## src/rtl/ahb3lite_burst_master.sv

```systemverilog
// AHB3-Lite burst master: turns one command into a SINGLE/INCR4/INCR8 burst.
// Ports: HCLK/HRESET (sync, active-high); cmd_* command handshake;
// wdata/wdata_valid/wdata_ready write stream; rdata/rdata_valid/done/err
// completion; H* AHB master bus. Optional err_count output when
// AHB_MASTER_ERR_CNT_EN is defined (saturating error counter).
module ahb3lite_burst_master #(
  parameter int HADDR_SIZE = 32,
  parameter int HDATA_SIZE = 32
) (
  input  logic                  HCLK,
  input  logic                  HRESET,
  input  logic                  cmd_valid,
  output logic                  cmd_ready,
  input  logic [HADDR_SIZE-1:0] cmd_addr,
  input  logic                  cmd_write,
  input  logic [2:0]            cmd_size,
  input  logic [2:0]            cmd_burst,
  input  logic [HDATA_SIZE-1:0] wdata,
  input  logic                  wdata_valid,
  output logic                  wdata_ready,
  output logic [HDATA_SIZE-1:0] rdata,
  output logic                  rdata_valid,
  output logic                  done,
  output logic                  err,
`ifdef AHB_MASTER_ERR_CNT_EN
  output logic [7:0]            err_count,
`endif
  output logic                  HSEL,
  output logic [HADDR_SIZE-1:0] HADDR,
  output logic                  HWRITE,
  output logic [2:0]            HSIZE,
  output logic [2:0]            HBURST,
  output logic [3:0]            HPROT,
  output logic [1:0]            HTRANS,
  output logic [HDATA_SIZE-1:0] HWDATA,
  input  logic [HDATA_SIZE-1:0] HRDATA,
  input  logic                  HREADY,
  input  logic                  HRESP
);

  localparam logic [1:0] TR_IDLE = 2'b00;
  localparam logic [1:0] TR_BUSY = 2'b01;
  localparam logic [1:0] TR_NSEQ = 2'b10;
  localparam logic [1:0] TR_SEQ  = 2'b11;

  typedef enum logic [1:0] {IDLE, BURST, LAST} state_t;

  state_t state, state_n;

  logic [3:0] beats;
  logic [3:0] cmd_beats;
  logic [2:0] cmd_hburst;
  logic       first;
  logic       committed;
  logic       dp_valid;
  logic       abort;
  logic       go;
  logic       adv;
  logic       dp_err;

  logic [HADDR_SIZE-1:0] incr;

  assign HPROT = 4'b0011;
  assign incr  = {{(HADDR_SIZE-1){1'b0}}, 1'b1} << HSIZE;
  assign rdata = rdata_valid ? HRDATA : '0;

  always_comb begin
    cmd_beats  = 4'd1;
    cmd_hburst = 3'b000;
    unique case (cmd_burst)
      3'b011: begin
        cmd_beats  = 4'd4;
        cmd_hburst = 3'b011;
      end
      3'b101: begin
        cmd_beats  = 4'd8;
        cmd_hburst = 3'b101;
      end
      default: begin
        cmd_beats  = 4'd1;
        cmd_hburst = 3'b000;
      end
    endcase
  end

  always_ff @(posedge HCLK) begin
    if (HRESET) state <= IDLE;
    else        state <= state_n;
  end

  always_comb begin
    state_n     = state;
    cmd_ready   = 1'b0;
    go          = 1'b0;
    adv         = 1'b0;
    dp_err      = 1'b0;
    HSEL        = 1'b0;
    HTRANS      = TR_IDLE;
    wdata_ready = 1'b0;
    rdata_valid = 1'b0;
    done        = 1'b0;
    err         = 1'b0;
    unique case (state)
      IDLE: begin
        cmd_ready = !HRESET;
        if (cmd_valid && !HRESET) state_n = BURST;
      end
      BURST: begin
        // once a transfer is on the bus it stays there while stalled
        go          = !HWRITE || wdata_valid || committed;
        adv         = go && HREADY;
        dp_err      = dp_valid && !HREADY && HRESP;
        HSEL        = go || !first;
        HTRANS      = go ? (first ? TR_NSEQ : TR_SEQ)
                         : (first ? TR_IDLE : TR_BUSY);
        wdata_ready = HWRITE && adv;
        rdata_valid = dp_valid && !HWRITE && HREADY && !HRESP;
        if (dp_err)                    state_n = LAST;
        else if (adv && beats == 4'd1) state_n = LAST;
      end
      LAST: begin
        HSEL = 1'b1;
        if (abort) begin
          // second cycle of the two-cycle error response
          err     = 1'b1;
          state_n = IDLE;
        end else begin
          rdata_valid = !HWRITE && HREADY && !HRESP;
          done        = HREADY && !HRESP;
          dp_err      = !HREADY && HRESP;
          if (HREADY) state_n = IDLE;
        end
      end
      default: state_n = IDLE;
    endcase
  end

  always_ff @(posedge HCLK) begin
    if (HRESET) begin
      HADDR     <= '0;
      HWRITE    <= 1'b0;
      HSIZE     <= 3'b000;
      HBURST    <= 3'b000;
      HWDATA    <= '0;
      beats     <= 4'd0;
      first     <= 1'b0;
      committed <= 1'b0;
      dp_valid  <= 1'b0;
      abort     <= 1'b0;
    end else begin
      if (state == IDLE && cmd_valid) begin
        HADDR     <= cmd_addr;
        HWRITE    <= cmd_write;
        HSIZE     <= cmd_size;
        HBURST    <= cmd_hburst;
        beats     <= cmd_beats;
        first     <= 1'b1;
        committed <= 1'b0;
        dp_valid  <= 1'b0;
        abort     <= 1'b0;
      end
      if (state == BURST) begin
        committed <= go && !HREADY;
        if (HREADY) begin
          dp_valid <= go;
          if (go) begin
            first <= 1'b0;
            if (beats != 4'd1) HADDR <= HADDR + incr;
            beats <= beats - 4'd1;
          end
        end
      end
      if (dp_err) abort <= 1'b1;
      if (state == LAST && abort) begin
        abort <= 1'b0;
        beats <= 4'd0;
      end
      if (wdata_ready) HWDATA <= wdata;
    end
  end

`ifdef AHB_MASTER_ERR_CNT_EN
  always_ff @(posedge HCLK) begin
    if (HRESET)                        err_count <= 8'd0;
    else if (err && err_count != 8'hFF) err_count <= err_count + 8'd1;
  end
`endif

endmodule

```

## config.mk

```make
export PLATFORM = asap7
export DESIGN_NAME = ahb3lite_burst_master
export DESIGN_NICKNAME = d
export VERILOG_FILES = /design/src/rtl/ahb3lite_burst_master.sv
export SDC_FILE = /design/constraint.sdc
export NUM_CORES = 1
export LEC_CHECK = 0
export BUFFER_PORTS_ARGS = -buffer_cell BUFx2_ASAP7_75t_R
export CAP_MARGIN = 10
export CORE_MARGIN = 1
export CORE_UTILIZATION = 52
export CORNER = BC
export DETAILED_ROUTE_END_ITERATION = 6
export PLACE_DENSITY = 0.79
export SYNTH_ARGS = -nofsm -noshare
export SYNTH_HDL_FRONTEND = slang
export SYNTH_SLANG_ARGS = --single-unit
```

## constraint.sdc

```tcl
# times in ps, capacitances in fF
create_clock -name HCLK -period 290 [get_ports HCLK]
set_clock_uncertainty 20 [all_clocks]
set_input_delay 72.5 -clock HCLK [delete_from_list [all_inputs] [get_ports HCLK]]
set_output_delay 72.5 -clock HCLK [all_outputs]
set_load 5 [all_outputs]
```

==> flow_metrics.py, run 1 <==
metrics = {
    "global_routing": {
        "grt_usage": 0.1248,
        "grt_pass1_vias": 7044,
        "grt-ovfl-total": 0,
        "grt_max_degree": 72,
        "grt_pass1_wl_microns": 3368,
    },
    "yosys": {
        "syn_area_sq_um": 79.08,
        "synth_flop_cell": "DFFHQNx1",
        "yosysSeqAreaShare": 0.2987,
        "synthCells": 672,
        "synth_seq_cells": 81,
        "avgSynthCellArea_sq_um": 0.1177,
        "synth.distinct_cells": 48,
        "yosys_warnings": 1,
        "synthArstFlopShare": 0,
    },
    "detailed_routing": {
        "drt_iter0_markers": 259,
        "viasPerCell": 7.345,
        "routed-via-count": 7294,
        "dr_wl_m3_microns": 1043,
        "finalWirelength_microns": 2161,
        "drc": 0,
        "ant_nets": 0,
        "wl_per_cell_microns": 2.176,
        "firstDrtPassIters": 4,
        "wl_m2_microns": 746,
        "m4_length_microns": 248,
    },
    "placement": {
        "place_area_sq_um": 96.68,
        "post-dp-hpwl_microns": 1602,
        "portBuffers": 219,
        "pre_cts_ws_ps": 8.751,
        "finalWeightedCongestion": 0.5752,
    },
    "timing": {
        "period_needed_ps": 316.8,
        "period_share": 1.092,
        "rsz0062_at_grt": "true",
        "fin_tns_setup_ps": -833.8,
        "setup_violations": 34,
        "slew_viol_final": 0,
        "worstMarginPinSlew_ps": 96.75,
        "max-slew-margin-rel": 0.6977,
        "timing.hold.ws_ps": 21.85,
        "hold_violations": 0,
        "worst_slack_ps": -26.80,
        "fmax_ghz": 3.157,
    },
    "worst_setup_path": {
        "crit_family": "simple AND/OR/NAND/NOR gates",
        "cp_num_buf_inv": 3,
        "cp_cell_sequence": "INVx1 > OR3x1 > OAI21x1 > AND4x2 > BUFx6f > AND2x4 > BUFx6f",
        "crit_cells": 7,
        "critPathKind": "register to output port",
        "critical_path.slowest_cell": "DFFHQNx1",
        "r2r-start": "HSIZE[2]",
        "reg2regPathDepth": 8,
        "critPathRequiredTime_ps": 198,
        "crit_start": "abort",
        "max_stage_delay_ps": 41,
        "start_kind": "register",
        "path_common_cell": "BUFx6f",
        "worstPathMaxFanout": 8,
        "cp.arrival_ps": 224,
        "crit_path_end_kind": "output port",
    },
    "cells_and_area": {
        "area_delta_synth_final_pct": 31.14,
        "final_common_cell": "BUFx2",
        "fin_util": 0.6963,
        "nNetsFinal": 1007,
        "diodes": 0,
        "mostFrequentLayoutCells": "BUFx2 (184), INVx1 (86), DFFHQNx1 (81), OA211x2 (58), AO21x1 (57)",
        "multiInputGateArea_sq_um": 47.56,
        "fillers": 778,
        "drive_gt1_frac": 0.5371,
        "register_area_sq_um": 23.62,
        "final_area_sq_um": 103.7,
    },
    "min_path": {
        "min_path_cells": 2,
        "hp-start": "wdata[10]",
        "hp-class": "input pin to register",
    },
    "floorplanning": {
        "boundaryPins": 224,
        "core_sq_um": 148.9,
        "die_h_microns": 14.33,
        "die_area_sq_um": 205.4,
        "num_rows": 45,
        "start_util": 0.5310,
        "die_w_microns": 14.33,
    },
    "clocking": {
        "clk_pin_slew_ps": 19,
        "cts_tree": "built",
        "clk_latency_ps": 49,
        "cts_buffers": 9,
        "cts_sinks": 81,
        "htree_levels": 3,
        "clk_path_buf_depth": 2,
        "cts.root.buffer_cell": "BUFx4",
    },
    "power": {
        "ir_drop_v": 0.003389,
        "power_frac_comb": 0.384,
        "pwr-share-seq": 0.407,
        "leakage_nw": 74.34,
        "power_frac_clock": 0.208,
        "p_sw_w": 0.0004472,
        "p_per_area_nw_per_um2": 12050,
        "p_int_w": 0.0008027,
        "swShare": 0.3578,
    },
    "job": {
        "max_cap_violations": 0,
    },
    "status": {
        "violations": "setup timing",
        "outcome": "finished, violations left",
    },
}
[registers in the layout, indices dropped and copies added (netlist names)]
signal / count
state: 2
first: 1
abort: 1
HSIZE: 3
HWDATA: 32
HWRITE: 1
HBURST: 3
dp_valid: 1
committed: 1
HADDR: 32
beats: 4
[area by class of cell]
| class | instances | share of cell area |
|---|---|---|
| multi-input combinational | 437 | 0.4586 |
| timing repair buffer | 274 | 0.2324 |
| sequential | 81 | 0.2278 |
| inverter | 91 | 0.03936 |
| tap | 90 | 0.02531 |
| clock buffer | 12 | 0.01181 |
| clock inverter | 4 | 0.003093 |
| tie | 4 | 0.001687 |
[metrics by stage]
step,std cells,power (W)
final,993,0.001250
after global placement,961,0.0009734
after floorplan,674,0.0008673
after CTS,988,0.001242
after detailed placement,961,0.0009793
after global routing,993,0.001283
[cell usage after synthesis, types with 2 or more instances]
cell type	n	area, sq um
INVx1	88	3.849
DFFHQNx1	81	23.62
OA211x2	58	6.765
AO21x1	57	4.986
AND2x2	54	4.724
BUFx2	51	3.718
OR3x1	28	2.449
NOR2x1	24	2.100
OA21x2	24	2.449
OR4x1	24	2.449
NAND2x1	23	2.012
OR2x2	19	1.662
AND3x1	18	1.575
AND4x1	14	1.429
OAI21x1	11	1.283
AO32x1	10	1.166
AO221x1	9	1.312
XNOR2x2	9	1.443
AOI211x1	7	1.225
OR5x1	7	0.8165
BUFx6f	5	0.7290
OA31x2	5	1.094
AOI21x1	4	0.4666
OAI22x1	4	0.5832
OR3x4	4	0.5249
AO31x2	3	0.6998
BUFx3	3	0.2624
INVx2	3	0.1750
NOR3x1	3	0.4811
AND5x1	2	0.2333
AOI221x1	2	0.4082
OR4x2	2	0.2333
[metal layers]
layer,track usage,part of all wire,up-vias
M3,0.2478,0.48,597
M6,0,0.00046,0
M5,0.04958,0.056,3
M4,0.04111,0.11,147
M1,-,-,2806
M2,0.2702,0.35,3741
M7,0,0,-
[logic make-up after synthesis]
group,share of synthesized area
AND/OR/NAND/NOR,0.2695
AO/OA/AOI/OAI,0.2952
buffers and inverters,0.1152
flip-flops,0.2987
XOR/XNOR,0.02028
other,0.001106
[worst paths after layout]
check	slack, ps	endpoint
worst max register to register	11	HADDR[26]
worst min-delay path	22	HWDATA[10]
worst min register to register	32	HBURST[1]
worst max-delay path	-27	rdata[12]
[repair_timing]
action | in CTS | in global routing
hold endpoints to repair | 0 | 0
gates cloned | 4 | 0
endpoints found under the setup margin | 34 | 37
setup buffers | 7 | 6
gates resized for setup | 127 | 18
hold buffers | 0 | 0
pin swaps | 9 | 13
[worst reg2reg max path, stage delays in order (launching register included)]
cell	delay [ps]
DFFHQNx1	58
OR3x1	36
OR2x2	20
AO21x1	15
AO221x2	31
AO21x1	26
BUFx3	25
OA211x2	25
AO221x1	22
[power by group through the flow]
stage	Clock [W]	Sequential (W)	Combinational, W
2_1_floorplan	0	0.000519	0.000349
3_3_place_gp	0	0.000525	0.000448
3_5_place_dp	0	0.000526	0.000454
4_1_cts	0.000262	0.000509	0.000471
5_1_grt	0.000274	0.000511	0.000498
6_report	0.000261	0.000509	0.000480
(Power assumes the default switching activity.)
==> run 2: changes to the inputs <==
- CELL_PAD_IN_SITES_DETAIL_PLACEMENT: not set -> 1
- CELL_PAD_IN_SITES_GLOBAL_PLACEMENT: not set -> 1
- CORE_UTILIZATION: 52 -> 39
- CTS_CLUSTER_SIZE: not set -> 28
==> flow_metrics.py, run 2 (same netlist as run 1, synthesis figures left out) <==
metrics = {
    "worst_setup_path": {
        "crit_family": "simple AND/OR/NAND/NOR gates",
        "cp_num_buf_inv": 3,
        "crit_path_end_kind": "output port",
        "critical_path.slowest_cell": "DFFHQNx1",
        "worstPathMaxFanout": 17,
        "critPathRequiredTime_ps": 198,
        "cp_cell_sequence": "INVx2 > OR3x1 > OAI21x1 > AND4x2 > BUFx6f > AND2x2 > BUFx4f",
        "reg2regPathDepth": 8,
        "r2r-start": "HSIZE[2]",
        "start_kind": "register",
        "ff2ff_setup_slack_ps": 11,
        "max_stage_delay_ps": 43,
        "critPathKind": "register to output port",
        "cp.arrival_ps": 221,
        "timing.rr.end": "HADDR[28]",
    },
    "placement": {
        "finalWeightedCongestion": 0.5853,
        "post-dp-hpwl_microns": 1743,
        "placed_cells": 982,
        "place_area_sq_um": 97.88,
        "portBuffers": 219,
    },
    "cells_and_area": {
        "nNetsFinal": 1005,
        "area_delta_synth_final_pct": 29.72,
        "mostFrequentLayoutCells": "BUFx2 (184), INVx1 (86), DFFHQNx1 (81), OA211x2 (58), AO21x1 (57)",
        "diodes": 0,
        "final_common_cell": "BUFx2",
        "top_regs": "HADDR (32), HWDATA (32), beats (4)",
        "final_cells": 1005,
        "fin_util": 0.5145,
        "final_area_sq_um": 102.6,
        "drive_gt1_frac": 0.5361,
    },
    "detailed_routing": {
        "routed-via-count": 7226,
        "drt_iter0_markers": 165,
        "firstDrtPassIters": 4,
        "wl_per_cell_microns": 2.308,
        "wl_m2_microns": 905,
        "viasPerCell": 7.190,
        "finalWirelength_microns": 2320,
        "m4_length_microns": 239,
        "ant_nets": 0,
        "dr_wl_m3_microns": 1063,
        "drc": 0,
    },
    "power": {
        "ir_drop_v": 0.003413,
        "power_frac_clock": 0.226,
        "power_frac_comb": 0.375,
        "swShare": 0.3522,
        "total_power_w": 0.001276,
        "p_per_area_nw_per_um2": 12440,
        "pwr-share-seq": 0.399,
        "leakage_nw": 71.55,
        "p_int_w": 0.0008268,
        "p_sw_w": 0.0004496,
    },
    "clocking": {
        "cts_tree": "built",
        "cts_buffers": 9,
        "clk_latency_ps": 49,
        "clk_pin_slew_ps": 20,
        "cts.root.buffer_cell": "BUFx4",
        "cts_sinks": 81,
        "clk_path_buf_depth": 2,
        "htree_levels": 3,
    },
    "min_path": {
        "holdPathEnd": "HWDATA[5]",
        "min_path_cells": 2,
        "hp-class": "input pin to register",
        "hp-start": "wdata[5]",
    },
    "timing": {
        "worstMarginPinSlew_ps": 88.26,
        "fin_tns_setup_ps": -727.3,
        "rsz0062_at_grt": "true",
        "period_needed_ps": 313.7,
        "setup_violations": 34,
        "worst_slack_ps": -23.72,
        "hold_violations": 0,
        "max-slew-margin-rel": 0.7242,
        "fmax_ghz": 3.188,
        "period_share": 1.082,
        "slew_viol_final": 0,
    },
    "floorplanning": {
        "core_sq_um": 199.4,
        "boundaryPins": 224,
        "die_h_microns": 16.24,
        "die_w_microns": 16.24,
        "die_area_sq_um": 263.7,
        "start_util": 0.3966,
        "num_rows": 52,
    },
    "global_routing": {
        "grt_pass1_wl_microns": 3540,
        "grt_pass1_vias": 6899,
        "grt_usage": 0.1043,
        "grt_max_degree": 51,
        "grt-ovfl-total": 0,
    },
    "job": {
        "max_cap_violations": 0,
    },
    "status": {
        "outcome": "finished, violations left",
        "violations": "setup timing",
    },
}
run 2: changes by cell type in the layout (fill, tap and decap cells not counted), sizes merged:
cell	delta
BUF	-1
INV	-1
run 2: routing by layer:
| metal | track usage | part of all wire | vias to the layer above |
|---|---|---|---|
| M2 | 0.2376 | 0.39 | 3814 |
| M7 | 0 | 0 | - |
| M6 | 0 | 0 | 0 |
| M1 | - | - | 2802 |
| M4 | 0.03377 | 0.10 | 133 |
| M3 | 0.2011 | 0.46 | 475 |
| M5 | 0.03661 | 0.048 | 2 |
run 2: cell type report:
type                            instances  area (sq um)
Multi-Input combinational cell        437         46.51
Inverter                               91         4.053
Sequential cell                        81         23.62
Tap cell                              104         3.033
Fill cell                            1480         96.81
Tie cell                                4        0.1750
Timing Repair Buffer                  272         23.44
Clock buffer                           13         1.502
Clock inverter                          3        0.2479
run 2: power by group through the flow:
stage	registers (W)	logic, W	clock network [W]
after floorplan	0.000519	0.000349	0
after global placement	0.000525	0.000463	0
after detailed placement	0.000525	0.000465	0
after CTS	0.000508	0.000477	0.000292
after global routing	0.000511	0.000499	0.000304
final	0.000509	0.000479	0.000289
run 2: worst max path at each step:
| stage | cells after the start | start | end |
|---|---|---|---|
| floorplan | 7 | wdata_valid | wdata_ready |
| global placement | 9 | wdata_valid | HADDR[28] |
| detailed placement | 9 | wdata_valid | HADDR[28] |
| finish | 7 | abort | rdata[10] |
| CTS | 7 | abort | rdata[12] |
| global route | 7 | state[0] | rdata[10] |
run 2: stage by stage:
step,setup WS (ps),hold slack [ps]
CTS,-25.83,18.84
global route,-33.46,17.97
floorplan,0.2560,30.19
global placement,8.328,31.47
detailed placement,6.883,31.61
finish,-23.72,21.10
run 2: timing repair:
item,in CTS,in global routing
setup buffers,6,0
hold buffers,0,0
cloned,1,0
gates resized for setup,87,10
endpoints found under the setup margin,34,36
pin swaps,3,0
==> run 3: changes to the inputs <==
- HOLD_SLACK_MARGIN: not set -> 3.0
- REMOVE_ABC_BUFFERS: not set -> 1
- TNS_END_PERCENT: not set -> 1
==> flow_metrics.py, run 3 (same netlist as run 1, synthesis figures left out) <==
metrics = {
    "power": {
        "pwr-share-seq": 0.371,
        "swShare": 0.3332,
        "p_sw_w": 0.0004568,
        "p_int_w": 0.0009142,
        "power_frac_comb": 0.349,
        "power_frac_clock": 0.280,
        "ir_drop_v": 0.003666,
        "leakage_nw": 74.47,
        "p_per_area_nw_per_um2": 13110,
    },
    "timing": {
        "max-slew-margin-rel": 0.7213,
        "timing.hold.ws_ps": 20.00,
        "worst_slack_ps": -29.02,
        "hold_violations": 0,
        "slew_viol_final": 0,
        "setup_violations": 34,
        "period_needed_ps": 319.0,
        "fmax_ghz": 3.135,
        "period_share": 1.100,
        "worstMarginPinSlew_ps": 89.19,
        "rsz0062_at_grt": "true",
    },
    "worst_setup_path": {
        "cp_cell_sequence": "INVx1 > OR3x2 > OAI21x1 > AND4x2 > BUFx6f > AND2x4 > BUFx6f",
        "cp.arrival_ps": 227,
        "crit_path_end_kind": "output port",
        "timing.rr.end": "HADDR[24]",
        "r2r-start": "HSIZE[0]",
        "critPathRequiredTime_ps": 198,
        "path_common_cell": "BUFx6f",
        "start_kind": "register",
        "ff2ff_setup_slack_ps": 7,
        "critical_path.slowest_cell": "DFFHQNx1",
        "reg2regPathDepth": 9,
        "max_stage_delay_ps": 41,
        "critPathKind": "register to output port",
        "worstPathMaxFanout": 8,
    },
    "clocking": {
        "cts_buffers": 9,
        "cts_tree": "built",
        "cts.root.buffer_cell": "BUFx4",
        "clk_latency_ps": 49,
        "clk_pin_slew_ps": 23,
        "clk_path_buf_depth": 2,
        "cts_sinks": 81,
        "htree_levels": 3,
    },
    "placement": {
        "post-dp-hpwl_microns": 1752,
        "placed_cells": 979,
        "portBuffers": 219,
        "place_area_sq_um": 97.37,
        "finalWeightedCongestion": 0.5717,
    },
    "floorplanning": {
        "core_sq_um": 199.4,
        "die_h_microns": 16.24,
        "die_w_microns": 16.24,
        "start_util": 0.3966,
        "num_rows": 52,
        "die_area_sq_um": 263.7,
        "boundaryPins": 224,
    },
    "cells_and_area": {
        "area_delta_synth_final_pct": 32.25,
        "final_common_cell": "BUFx2",
        "final_area_sq_um": 104.6,
        "multiInputGateArea_sq_um": 47.47,
        "drive_gt1_frac": 0.5345,
        "diodes": 0,
        "nNetsFinal": 1003,
        "mostFrequentLayoutCells": "BUFx2 (185), INVx1 (87), DFFHQNx1 (81), OA211x2 (58), AO21x1 (56)",
        "fillers": 1482,
        "final_cells": 1002,
        "register_area_sq_um": 23.62,
        "top_regs": "HADDR (32), HWDATA (32), beats (4)",
    },
    "detailed_routing": {
        "finalWirelength_microns": 2434,
        "dr_wl_m3_microns": 1189,
        "viasPerCell": 7.235,
        "firstDrtPassIters": 4,
        "wl_per_cell_microns": 2.429,
        "ant_nets": 0,
        "routed-via-count": 7249,
        "wl_m2_microns": 902,
        "drc": 0,
        "drt_iter0_markers": 187,
        "m4_length_microns": 216,
    },
    "global_routing": {
        "grt-ovfl-total": 0,
        "grt_pass1_vias": 7026,
        "grt_max_degree": 72,
        "grt_pass1_wl_microns": 3665,
        "grt_usage": 0.1080,
    },
    "min_path": {
        "holdPathEnd": "HWDATA[15]",
        "min_path_cells": 2,
        "hp-class": "input pin to register",
        "hp-start": "wdata[15]",
    },
    "job": {
        "max_cap_violations": 0,
    },
    "status": {
        "outcome": "finished, violations left",
        "violations": "setup timing",
    },
}
[run 3: cell count changes in the layout (fill, tap and decap cells not counted), sizes merged]
cell,delta
CKINVDC,+1
INV,-1
BUF,-3
[run 3: layout make-up]
class / count / share of cell area
clock buffers: 12 / 0.02133
clock inverters: 3 / 0.004461
inverters: 91 / 0.03862
multi-input cells: 437 / 0.4539
flip-flops and latches: 81 / 0.2258
well taps: 104 / 0.02900
tie cells: 4 / 0.001673
repair buffers: 270 / 0.2252
[run 3: power groups by stage]
stage | sequential (W) | clock (W) | combinational [W]
after floorplan | 0.000533 | 0 | 0.000307
after global placement | 0.000525 | 0 | 0.000460
after detailed placement | 0.000525 | 0 | 0.000462
after CTS | 0.000508 | 0.000391 | 0.000473
after global routing | 0.000511 | 0.000403 | 0.000496
final | 0.000509 | 0.000384 | 0.000478
[run 3: per-stage QoR]
step | setup TNS [ps] | setup slack [ps] | util | total power [W]
after global placement | 0 | 4.847 | 0.4883 | 0.0009854
after floorplan | -3600 | -91.31 | - | 0.0008395
after global routing | -1214 | -38.43 | 0.5245 | 0.001410
after CTS | -914.1 | -28.60 | 0.5189 | 0.001372
final | -879.7 | -29.02 | 0.5245 | 0.001371
after detailed placement | 0 | 2.326 | 0.4883 | 0.0009870
[run 3: critical path, delay by kind of cell (launching register included)]
| kind | cells | cell delay, ps |
|---|---|---|
| AOI/OAI and AO/OA | 1 | 8 |
| DFF | 1 | 41 |
| and+or+nand+nor | 3 | 82 |
| buffers and inverters | 3 | 44 |
[run 3: worst max path at each step]
stage          slack, ps        start  cells past startpoint           to
6_report             -29     state[0]                      7    rdata[14]
5_1_grt              -38     state[0]                      7    rdata[21]
4_1_cts              -29        abort                      7     rdata[0]
3_5_place_dp           2  wdata_valid                      9    HADDR[26]
3_3_place_gp           5  wdata_valid                      9    HADDR[11]
2_1_floorplan        -91  wdata_valid                      5  wdata_ready
[run 3: per-layer routing]
layer / vias up / track usage / share of wire
M1: 2797 / - / -
M2: 3881 / 0.2316 / 0.37
M3: 426 / 0.2228 / 0.49
M4: 145 / 0.03167 / 0.089
M5: 0 / 0.03801 / 0.052
M6: 0 / 0 / 0
M7: - / 0 / 0
[run 3: repair_timing]
action / in CTS / in global routing
hold buffers: 0 / 0
pin swaps: 5 / 15
gates cloned: 4 / 0
setup buffers: 3 / 1
hold endpoints to repair: 0 / 0
endpoints found under the setup margin: 34 / 36
resized for setup: 114 / 19
